==> src/rtl/oracle_req_bridge_pkg.sv <==
// Shared types and defaults for the oracle request bridge.
package oracle_req_bridge_pkg;

  typedef enum logic [1:0] {
    IDLE  = 2'd0,
    ISSUE = 2'd1,
    WAIT  = 2'd2,
    ACK   = 2'd3
  } state_t;

  localparam logic [31:0] ERR_DATA_DEFAULT = 32'hDEAD0000;

  // Saturating increment for the 16-bit event counters.
  function automatic logic [15:0] sat_inc16(input logic [15:0] v);
    return (v == '1) ? v : v + 16'd1;
  endfunction

endpackage

==> src/rtl/oracle_req_bridge_timeout_ctr.sv <==
// Clear/enable counter with a terminal-count flag at MAX_CYC-1.
module oracle_timeout_ctr #(
  parameter int unsigned MAX_CYC = 256,
  localparam int unsigned W      = $clog2(MAX_CYC)
) (
  input  logic clk,
  input  logic rst,
  input  logic clr,
  input  logic en,
  output logic tc
);

  localparam logic [W-1:0] LAST = W'(MAX_CYC - 1);

  logic [W-1:0] cnt;

  // Count enabled cycles; clear has priority over enable.
  always_ff @(posedge clk or posedge rst) begin
    if (rst)       cnt <= '0;
    else if (clr)  cnt <= '0;
    else if (en)   cnt <= cnt + 1'b1;
  end

  assign tc = (cnt == LAST);

endmodule

==> src/rtl/oracle_req_bridge.sv <==
// Bridges the CPU's level-held logic request to a tagged valid/ready solver
// request and returns a one-cycle ack, with a bounded timeout.
module oracle_req_bridge
  import oracle_req_bridge_pkg::*;
#(
  parameter int unsigned TIMEOUT_CYC = 256,
  parameter int unsigned TAG_W       = 4,
  parameter logic [31:0] ERR_DATA    = ERR_DATA_DEFAULT
) (
  input  logic             clk,
  input  logic             rst,
  input  logic             logic_req,
  input  logic [31:0]      logic_addr,
  output logic             logic_ack,
  output logic [31:0]      logic_data,
  output logic             eng_req_valid,
  input  logic             eng_req_ready,
  output logic [31:0]      eng_req_addr,
  output logic [TAG_W-1:0] eng_req_tag,
  input  logic             eng_rsp_valid,
  input  logic [TAG_W-1:0] eng_rsp_tag,
  input  logic [31:0]      eng_rsp_data,
  input  logic             eng_rsp_err,
  output logic             timeout_err,
  output logic             busy,
  output logic [31:0]      req_count,
  output logic [15:0]      timeout_count,
  output logic [15:0]      stale_count
);

  state_t state, state_nxt;
  logic   tc;
  logic   rsp_match;
  logic   to_fire;
  logic   timeout_err_q;

  oracle_timeout_ctr #(.MAX_CYC(TIMEOUT_CYC)) u_timeout_ctr (
    .clk (clk),
    .rst (rst),
    .clr ((state == IDLE) || (state == ACK)),
    .en  ((state == ISSUE) || (state == WAIT)),
    .tc  (tc)
  );

  // A matching response in the terminal-count cycle takes precedence over the timeout.
  assign rsp_match = eng_rsp_valid && (state == WAIT) && (eng_rsp_tag == eng_req_tag);
  assign to_fire   = tc && ((state == ISSUE) || ((state == WAIT) && !rsp_match));

  // State register.
  always_ff @(posedge clk or posedge rst) begin
    if (rst) state <= IDLE;
    else     state <= state_nxt;
  end

  // Next-state selection.
  always_comb begin
    state_nxt = state;
    unique case (state)
      IDLE:  if (logic_req) state_nxt = ISSUE;
      ISSUE: if (tc) state_nxt = ACK;
             else if (eng_req_ready) state_nxt = WAIT;
      WAIT:  if (rsp_match || tc) state_nxt = ACK;
      ACK:   state_nxt = IDLE;
      default: state_nxt = IDLE;
    endcase
  end

  // Datapath: address capture, answer word, tag and event counters.
  always_ff @(posedge clk or posedge rst) begin
    if (rst) begin
      eng_req_addr  <= '0;
      eng_req_tag   <= '0;
      logic_data    <= '0;
      timeout_err_q <= 1'b0;
      req_count     <= '0;
      timeout_count <= '0;
      stale_count   <= '0;
    end else begin
      if ((state == IDLE) && logic_req) eng_req_addr <= logic_addr;
      if (rsp_match)    logic_data <= eng_rsp_err ? ERR_DATA : eng_rsp_data;
      else if (to_fire) logic_data <= ERR_DATA;
      timeout_err_q <= to_fire;
      if (to_fire) timeout_count <= sat_inc16(timeout_count);
      if (eng_rsp_valid && !rsp_match) stale_count <= sat_inc16(stale_count);
      if (state == ACK) begin
        req_count   <= req_count + 32'd1;
        eng_req_tag <= eng_req_tag + 1'b1;
      end
    end
  end

  assign eng_req_valid = (state == ISSUE);
  assign logic_ack     = (state == ACK);
  assign timeout_err   = timeout_err_q;
  assign busy          = (state != IDLE);

endmodule

==> config.mk <==
export PLATFORM = asap7
export DESIGN_NAME = oracle_req_bridge
export DESIGN_NICKNAME = d
export VERILOG_FILES = /design/src/rtl/oracle_req_bridge_pkg.sv /design/src/rtl/oracle_req_bridge_timeout_ctr.sv /design/src/rtl/oracle_req_bridge.sv
export SDC_FILE = /design/constraint.sdc
export NUM_CORES = 1
export LEC_CHECK = 0
export ABC_AREA = 1
export BUFFER_PORTS_ARGS = -buffer_cell BUFx2_ASAP7_75t_R
export CAP_MARGIN = 10
export CELL_PAD_IN_SITES_DETAIL_PLACEMENT = 1
export CELL_PAD_IN_SITES_GLOBAL_PLACEMENT = 1
export CORE_MARGIN = 1
export CORE_UTILIZATION = 25
export CORNER = WC
export DETAILED_ROUTE_END_ITERATION = 6
export PLACE_DENSITY = 0.66
export RECOVER_POWER = 100
export SLEW_MARGIN = 20
export SYNTH_ARGS = -nofsm -noshare
export SYNTH_HDL_FRONTEND = slang
export SYNTH_SLANG_ARGS = --single-unit
==> constraint.sdc <==
# times in ps, capacitances in fF
create_clock -name clk -period 680 [get_ports clk]
set_input_delay 34 -clock clk [delete_from_list [all_inputs] [get_ports clk]]
set_output_delay 34 -clock clk [all_outputs]
set_load 1 [all_outputs]
; ---- Word-level counts from Yosys, hierarchy flattened
; Index checks and enable logic that the tools add are counted.
[word_totals]
reg_bits = 143
latch_bits = 0
ramBits = 0
mem_bits_ro = 0
input_bits = 74
out_inout_bits = 136
wordCells = 54
mem_count = 0
[classes]
addsub = 5
mul = 0
div = 0
order_cmp = 0
n_eq_ne = 10
shift = 0
muxes = 10
bitwise_logic = 2
reduce_logical = 18
[op_table]
columns = cell, n
row1 = 2-to-1 mux 32 bit, 3
row2 = "adder 16 x 1 -> 16 bit, second input constant", 2
row3 = "adder 32 x 1 -> 32 bit, second input constant", 1
row4 = "== test 16 bit, second input constant", 2
row5 = 2-to-1 mux 8 bit, 2
row6 = "adder 8 x 1 -> 8 bit, second input constant", 1
row7 = "== test 8 bit, second input constant", 1
row8 = 2-to-1 mux 2 bit, 4
row9 = one-hot mux 2 bit (4 select lines), 1
row10 = logical AND 1 bit, 6
row11 = nonzero test 2 bit, 3
row12 = "adder 4 x 1 -> 4 bit, second input constant", 1
row13 = "== test 2 bit, second input constant", 2
row14 = == test 4 bit, 1
row15 = logical OR 1 bit, 4
row16 = AND reduction 2 bit, 2
row17 = "inequality test 3 x 1 -> 1 bit, second input constant", 1
row18 = AND reduction 3 bit, 1
row19 = "== test 2 x 1 -> 1 bit, second input constant", 1
row20 = logical NOT 2 bit, 1
row21 = "inequality test 2 x 1 -> 1 bit, second input constant", 1
row22 = "inequality test 2 bit, second input constant", 1
row23 = NOT 1 bit, 2
row24 = logical NOT 1 bit, 1

; ---- Depth between registers and ports, before layout
; Gate-level depths: netlist (run 1).
[depth]
ltp_word = 9
mapped_depth = 11
depth_no_buf = 10

; ---- By module
; Synthesis (run 1) repeated with hierarchy kept, for this count alone.
[unflattened]
cells_unflattened = 786
hier_area_um2 = 113.870
[modules_own_cells]
columns = module, instances, cells_each, area_each_um2, seq_area_each_um2
row1 = oracle_req_bridge, 1, 734, 106.726, 51.176
row2 = oracle_timeout_ctr, 1, 52, 7.144, 3.033

; ---- Least setup slack after synthesis (run 1)
; Ideal clock, no wire load.
[synth_path]
kind = flip-flop to flip-flop
startpoint = register timeout_count[0]
endpoint = register timeout_count[10]
setup_time_ps = 36.4
t_arrival_ps = 413.7
required_time_ps = 643.6
path_slack_ps = 229.9
path_stages_with_launch = 10
path_buffers = 1
period_less_slack_ps = 450.1
cell_sequence = DFFASRHQNx1 -> NOR2x2 -> NAND2x2 -> NOR2x2 -> NAND3x2 -> NOR3x2 -> INVx3 -> NAND2x2 -> BUFx12f -> OAI21x1
[synth_between]
elab_chain_len = 3
elab_cells_between_ends = 4
classes_between = 1 x add/sub / 1 x eq/ne / 1 x bitwise / 1 x reduce/logical
[synth_lines]
columns = element, line
row1 = "start, declared", oracle_req_bridge.sv:27  ; output logic [15:0] timeout_count,
row2 = "start signal, assigned", oracle_req_bridge.sv:83  ; if (to_fire) timeout_count <= sat_inc16(timeout_count);
row3 = "parallel branches: the longest is 3 deep, another holds adder 16 x 1 -> 16 bit", --
; Parallel ways; which one is timed is not known.
; A chain may end at the register's enable or synchronous reset.

; ---- Worst setup path in the final report (run 1)
[layout_path]
startpoint = register eng_req_tag[1]
endpoint = register logic_data[11]
[layout_between]
elab_chain_len = 7
elab_cells_between_ends = 8
classes_between = 1 x eq/ne / 1 x mux / 6 x reduce/logical
[layout_lines]
columns = element, line
row1 = "start, declared", oracle_req_bridge.sv:19  ; output logic [TAG_W-1:0] eng_req_tag,
row2 = "start signal, assigned", oracle_req_bridge.sv:87  ; eng_req_tag <= eng_req_tag + 1'b1;
row3 = == test 4 bit (*), oracle_req_bridge.sv:46  ; assign rsp_match = eng_rsp_valid && (state == WAIT) && (eng_rsp_tag == eng_req_tag);
row4 = logical AND 1 bit (*), oracle_req_bridge.sv:46
row5 = logical NOT 1 bit, oracle_req_bridge.sv:47  ; assign to_fire = tc && ((state == ISSUE) || ((state == WAIT) && !rsp_match));
row6 = logical AND 1 bit, oracle_req_bridge.sv:47
row7 = logical OR 1 bit, oracle_req_bridge.sv:47
row8 = logical AND 1 bit, oracle_req_bridge.sv:47
row9 = nonzero test 2 bit (no line), --
row10 = "end signal, assigned", oracle_req_bridge.sv:80  ; if (rsp_match) logic_data <= eng_rsp_err ? ERR_DATA : eng_rsp_data;
row11 = "end, declared", oracle_req_bridge.sv:15  ; output logic [31:0] logic_data,
; Mark *: on every way between the ends. The rest lies on a longest branch, timed or not.

==> results of run 1 <==
==> registers in the layout (all words and copies together) (netlist names) <==
signal,flops
req_count,32
stale_count,16
eng_req_tag,4
state,2
logic_data,32
timeout_err,1
timeout_count,16
eng_req_addr,32
u_timeout_ctr.cnt,8
==> Yosys cell counts, types with 3 or more instances <==
master         n  area, µm²
AND3x1        35       3.06
NOR2x2        10       1.46
OA21x2         6      0.612
DFFASRHQNx1  143       54.2
INVx1        150       6.56
AND4x1         3      0.306
XOR2x2        44       7.06
AND2x2        16       1.40
BUFx3          5      0.437
XNOR2x2        3      0.481
BUFx2          9      0.656
AOI21x1       27       3.15
BUFx6f         3      0.437
OAI21x1       67       7.81
NAND3x2        4       1.17
AO21x1        37       3.24
NAND2x1       67       5.86
NOR3x1         4      0.642
NAND3x1        8       1.28
NOR2x1        90       7.87
INVx2         12      0.700
NAND2x2        5      0.729
==> final cells by class <==
cell class | count | area [µm²] | area share [%]
clock buffer | 24 | 4.48 | 2.81
timing repair buffer | 481 | 35.1 | 22.0
clock inverter | 7 | 0.598 | 0.375
inverter | 167 | 7.60 | 4.76
tie | 143 | 6.25 | 3.92
tap | 154 | 4.49 | 2.81
multi-input combinational | 433 | 46.8 | 29.4
sequential | 143 | 54.2 | 34.0
==> what timing repair did <==
item / in CTS / in global routing
endpoints found under the hold margin: 143 / 13
hold buffers: 249 / 13
endpoints found under the setup margin: 0 / 0
==> cell usage in the layout, fill, tap and decap left out, types with 2 or more instances in the layout <==
| master | netlist | final |
|---|---|---|
| AND2x2 | 16 | 16 |
| XNOR2x1 | 2 | 2 |
| XOR2x2 | 44 | 44 |
| INVx5 | 1 | 3 |
| AOI21x1 | 27 | 27 |
| AND3x1 | 35 | 36 |
| INVx2 | 12 | 2 |
| INVx1 | 150 | 161 |
| BUFx8 | 0 | 2 |
| NAND2x2 | 5 | 5 |
| NOR3x1 | 4 | 4 |
| NAND2x1 | 67 | 67 |
| NOR2x2 | 10 | 7 |
| OA21x2 | 6 | 6 |
| BUFx10 | 0 | 19 |
| OAI21x1 | 67 | 67 |
| TIEHIx1 | 1 | 143 |
| INVx4 | 0 | 2 |
| DFFASRHQNx1 | 143 | 143 |
| NAND3x2 | 4 | 3 |
| BUFx3 | 5 | 2 |
| NAND3x1 | 8 | 9 |
| XNOR2x2 | 3 | 3 |
| INVx3 | 2 | 4 |
| NOR2x1 | 90 | 93 |
| AND4x1 | 3 | 3 |
| BUFx2 | 9 | 481 |
| AO21x1 | 37 | 37 |
==> worst min-delay path, stage by stage <==
cell	delay (ps)
BUFx2	20
BUFx2	31
INVx1	15
AOI21x1	18
AND3x1	39
AOI21x1	13
==> worst paths after layout <==
check | start | endpoint | slack [ps]
max in group asynchronous | rst | eng_req_addr[28]$_DFFE_PP0P_ | 117
hold / removal | eng_rsp_valid | stale_count[9]$_DFFE_PP0P_ | 16
setup reg to reg | eng_req_tag[1]$_DFFE_PP0P_ | logic_data[11]$_DFFE_PP0P_ | 91
min in group asynchronous | rst | u_timeout_ctr.cnt[2]$_DFF_PP0_ | 216
hold reg to reg | stale_count[10]$_DFFE_PP0P_ | stale_count[10]$_DFFE_PP0P_ | 85
setup / recovery | eng_req_tag[1]$_DFFE_PP0P_ | logic_data[11]$_DFFE_PP0P_ | 91
==> logic make-up after synthesis <==
| logic type | after synthesis | synth area share (%) |
|---|---|---|
| and+or+nand+nor | 247 | 22.0 |
| other | 1 | 0.0392 |
| buffers and inverters | 187 | 8.92 |
| AOI/OAI and AO/OA | 137 | 13.3 |
| xor gates and xnor gates | 49 | 7.08 |
| DFF | 143 | 48.6 |
==> where the power goes <==
group	switching, mW	leakage [nW]	internal, mW	total [mW]
logic	0.151	1250	0.176	0.329
registers	0.0442	325	0.244	0.289
clock network	0.0788	100	0.110	0.189
total	0.274	1680	0.530	0.806
==> metal layers <==
layer / track usage (%) / vias up / wire [µm]
M1: - / 3408 / -
M2: 14.3 / 4836 / 1120
M3: 14.4 / 383 / 1500
M4: 2.74 / 125 / 215
M5: 2.44 / 0 / 111
M6: 0 / 0 / 0
M7: 0 / - / 0
==> through the flow <==
stage | hold slack [ps] | cell area, µm²
finish | 16.2 | 160
global route | -0.176 | 160
detailed placement | 70.8 | 136
floorplan | 41.0 | 118
global placement | 70.0 | 136
CTS | 0.0430 | 159
==> results.md, run 1 <==
- Hold Vio Cnt, Final: 0
- Maximum fanout along the worst path: 21
- Unique cell type count in the Yosys netlist: 35
- Post-route insts no fill: 1552
- Post_cts resized: 0
- Initial Util: 25.5%
- Final slew viol count: 109
- Layout cell share with drive strength beyond 1: 43.2%
- Pleak: 1680 nW
- Ys flop type: DFFASRHQNx1
- Placement Setup Slack: 152 ps
- Post-Place Cells: 1259
- Cells after Synth: 764
- HPWL after DPL: 1910 µm
- Critical path endpoint category: flop
- Yosys warning count: 1
- GPL Wtd Cong: 0.531
- Critical path class: flop to flop
- Starting DRT DRC Count: 115
- Seq/Total Area, Yosys: 48.6%
- Status: finished, violations left
- Nets: 1460
- Crit path DAT: around 700 ps
- Asr flop ratio synth: 100%
- CP Data Required Time: 778 ps
- Tot Pwr: between 800 and 900 µW
- Max stage delay on crit path: 118 ps
- Failing checks: max-capacitance violations, max-slew violations
- Crit path cell chain: XNOR2x1 -> NOR2x1 -> INVx1 -> NOR2x1 -> INVx1 -> NOR2x2 -> BUFx2 -> NAND2x1 -> BUFx2 -> OAI21x1 -> BUFx2
- Max Freq: 1700 MHz
- CP Buf/Inv Count: 5
- PwrDens: approximately 5100 mW/mm²
- TritonCTS clock tree: done
- Core ar.: 438 µm²
- Clock skew: about 7.6 ps
- Hold Crit Class: input pin to flop
- Grt ovf: 0
- Worst path slowest cell: DFFASRHQNx1
- Synthesized flop and latch total: 143
- RSZ-0062 raised after global routing: no
- Die Y: 23.1 µm
- 1st-pass router iterations: 2
- Clk root buf: BUFx4
- Final Setup Violations: 0
- Residual DRC: 0
- Setup_tns: 0 ps
- FP Rows: 77
- Hold path cells: 6
- Final core utilization: 36.4%
- Post-CTS Setup Inserts: 0
- Max Cap Viol: 1
- Worst slew margin: -157%
- Cell family with most CP delay: buffers and inverters
- WP depth: 11
- FILL cells: 2690
- Wire length per cell: 1.90 µm
- Final period util: 86.7%
- Die width: 23.1 µm
- ANT cells: 0
- H-tree Lvls: 4
- Final min period: 589 ps
- Total track usage: 6.93%
- Pin count of the biggest net entering global routing: 58
- Maximum clock path buffer count: 2
- Setup slack after layout: 90.5 ps
- CTS Buf Count: 17
- First-pass GRT wire length: around 4600 µm
- # IOs: 210
- Clock Sink Count: 143
- P&R area growth vs syn: 43.2%
- Worst skew pair latency: ~130 ps
- CP most frequent cell: BUFx2
- Netlist Area Pre-Place: 111 µm²
- Final wirelength: approximately 2900 µm
- Worst vdd ir: 1.87 mV
- Vias in the first global route: ~8900
- Port Buffers: 209
- Critical Path Source Type: flop
- Clock transition at the registers of the reported paths: between 20 and 25 ps
- Die ar.: 534 µm²
- Synth Area per Inst: 0.146 µm²
- DR vias/cell: 5.64
- Worst R2R Path Depth: 11
- Post-route ant nets: 0
- Worst Tran Pin Value: roughly 820 ps
- Vias: 8752
Note: power is estimated with default switching activity, not from simulation.
==> inputs of run 2 (changes only) <==
--- a/config.mk
+++ b/config.mk
@@ -11,10 +11,10 @@
 export CELL_PAD_IN_SITES_DETAIL_PLACEMENT = 1
 export CELL_PAD_IN_SITES_GLOBAL_PLACEMENT = 1
 export CORE_MARGIN = 1
-export CORE_UTILIZATION = 25
+export CORE_UTILIZATION = 39
 export CORNER = WC
 export DETAILED_ROUTE_END_ITERATION = 6
-export PLACE_DENSITY = 0.66
+export PLACE_DENSITY = 0.89
 export RECOVER_POWER = 100
 export SLEW_MARGIN = 20
 export SYNTH_ARGS = -nofsm -noshare
==> run 2 against run 1 <==
The run ends with max-slew violations unresolved. Sequential share of layout area grew 1.2 points. Via count is essentially flat. Register-to-register slack got worse by 2 ps. Maximum frequency down 0.42%. Critical path depth shrank 5. Wire length rose by 1.3%. Final cell count is 6.0% lower. Clock power shrank 3%. Non-clock buffer count decreased by 64. Combinational power decreased by 6%. Largest power group unchanged.
==> results.md, run 2 (synthesis gave the netlist of run 1 again) <==
- Status: finished, violations left
- Failing checks: max-slew violations
- GPL Wtd Cong: 0.537 (+1.2%)
- Post-route insts no fill: 1459 (-6.0%)
- HPWL after DPL: 1880 µm (-1.5%)
- RSZ-0062 raised after global routing: no
- M2 WL: 1050 µm (-6.4%)
- CTS Buf Count: 17 (unchanged)
- Worst Tran Pin Value: 371 ps (-451 ps)
- Maximum clock path buffer count: 2 (unchanged)
- Pleak: 1610 nW (-4.2%)
- Top Registers: eng_req_addr x32, logic_data x32, req_count x32
- Crit path DAT: 705 ps (+17 ps)
- Post-Place Cells: 1227 (-2.5%)
- Max Cap Viol: 0 (-1)
- Die Y: 18.9 µm (-18%)
- Critical path endpoint category: flop
- Final period util: 87.1% (+0.36 points)
- CP startpoint: state[1]$_DFFE_PP0P_
- Final wirelength: 2980 µm (+1.3%)
- Max Freq: 1690 MHz (-0.42%)
- Worst vdd ir: 1.76 mV (-6.0%)
- CP Data Required Time: 793 ps (+15 ps)
- Layout cell share with drive strength beyond 1: 40.5% (-2.7 points)
- Worst skew pair latency: 127 ps (-5 ps)
- Post-route ant nets: 0 (unchanged)
- Final slew viol count: 81 (-26%)
- Core ar.: 282 µm² (-36%)
- R2R Path Start: state[1]$_DFFE_PP0P_
- Port Buffers: 209 (unchanged)
- Setup_tns: 0 ps (unchanged)
- Post_cts resized: 0 (unchanged)
- DR vias/cell: 6.00 (+6.3%)
- Hold Crit Class: input pin to flop
- Clock skew: 10.1 ps (+2.57 ps)
- Die ar.: 357 µm² (-33%)
- Hold Crit Start: eng_rsp_data[24]
- ANT cells: 0 (unchanged)
- Initial Util: 39.5% (+14 points)
- Residual DRC: 0 (unchanged)
- Maximum fanout along the worst path: 33 (+57%)
- P&R area growth vs syn: 38.1%
- Most common cell after layout, fill and taps aside: BUFx2
- PwrDens: 5110 mW/mm² (+1.2%)
- TritonCTS clock tree: done
- Pin count of the biggest net entering global routing: 94 (+62%)
- H-tree Lvls: 4 (unchanged)
- Starting DRT DRC Count: 143 (+24%)
- Hold Vio Cnt, Final: 0 (unchanged)
- Critical path class: flop to flop
- Critical Path Source Type: flop
- FP Rows: 62 (-19%)
- Most frequent cells in the layout: BUFx2, INVx1, DFFASRHQNx1, TIEHIx1, NOR2x1
- Grt ovf: 0 (unchanged)
- Nets: 1396 (-4.4%)
- Clock Sink Count: 143 (unchanged)
- Min Hold Slack: 12.5 ps (-3.69 ps)
- DR WL M4: 286 µm (+33%)
- Wire length per cell: 2.04 µm (+7.7%)
- # IOs: 210 (unchanged)
- Final min period: 592 ps (+2.47 ps)
- Final Setup Violations: 0 (unchanged)
- Die width: 18.9 µm (-18%)
- M3 wire length: 1540 µm (+2.9%)
- Vias: 8749 (-0.034%)
- 1st-pass router iterations: 4 (+2)
- Clk root buf: BUFx4
- Clock transition at the registers of the reported paths: 23 ps (about the same)
- Total track usage: 10.3% (+3.3 points)
- Vias in the first global route: 8863 (-0.71%)
- Worst slew margin: -15.8% (+140 points)
- First-pass GRT wire length: 4680 µm (+0.97%)
==> run 2: cell count changes in the layout (fill, tap and decap cells not counted), sizes merged <==
cell / before / now
INV: 174 / 175
BUF: 505 / 441
==> run 2: area by class of cell <==
| type | count | area [µm²] |
|---|---|---|
| Multi-Input combinational cell | 433 | 46.8 |
| Tap cell | 124 | 3.62 |
| Sequential cell | 143 | 54.2 |
| Timing Repair Buffer | 417 | 30.4 |
| Clock buffer | 24 | 4.39 |
| Fill cell | 2118 | 128 |
| Tie cell | 143 | 6.25 |
| Inverter | 167 | 7.63 |
| Clock inverter | 8 | 0.656 |
==> run 2: critical path, stage by stage, from the launching register on <==
cell	delay, ps
DFFASRHQNx1	120
BUFx2	64
AND3x1	112
BUFx2	144
NOR2x1	48
AO21x1	42
BUFx2	31
==> run 2: per-stage QoR <==
step | worst slack, ps | area, µm² | utilization [%] | total power, mW
floorplan | 230 | 118 | - | 0.473
detailed placement | 120 | 135 | 47.9 | 0.561
global placement | 140 | 135 | 47.9 | 0.554
finish | 88.0 | 154 | 54.6 | 0.787
global route | 69.0 | 154 | 54.6 | 0.819
CTS | 113 | 155 | 54.8 | 0.784
==> run 2: timing repair <==
item / 4_1_cts / 5_1_grt
setup buffers: 0 / 0
endpoints found under the setup margin: 0 / 0
hold endpoints to repair: 158 / 26
hold buffers: 197 / 1
==> run 2: where the power goes <==
part / leakage (nW) / internal, mW / switching [mW] / total, mW
sequential: 325 / 0.244 / 0.0476 / 0.292
clock: 98.2 / 0.107 / 0.0775 / 0.184
combinational: 1190 / 0.159 / 0.150 / 0.310
total: 1610 / 0.510 / 0.275 / 0.787
==> run 2: per-layer routing <==
| layer | track usage (%) | share of wire (%) | vias up |
|---|---|---|---|
| M1 | - | - | 3281 |
| M2 | 21.4 | 35 | 4849 |
| M3 | 21.9 | 52 | 506 |
| M4 | 3.94 | 9.6 | 113 |
| M5 | 2.82 | 3.6 | 0 |
| M6 | 0 | 0 | 0 |
| M7 | 0 | 0 | - |
==> run 2: final timing paths <==
kind | endpoint | slack, ps | depth (start not counted)
min | logic_data[24]$_DFFE_PP0P_ | 13 | 6
min in group asynchronous | eng_req_addr[14]$_DFFE_PP0P_ | 90 | 5
max in group asynchronous | logic_data[0]$_DFFE_PP0P_ | 106 | 7
max reg2reg | eng_req_addr[6]$_DFFE_PP0P_ | 88 | 6
max | eng_req_addr[6]$_DFFE_PP0P_ | 88 | 6
min reg2reg | logic_data[13]$_DFFE_PP0P_ | 82 | 1
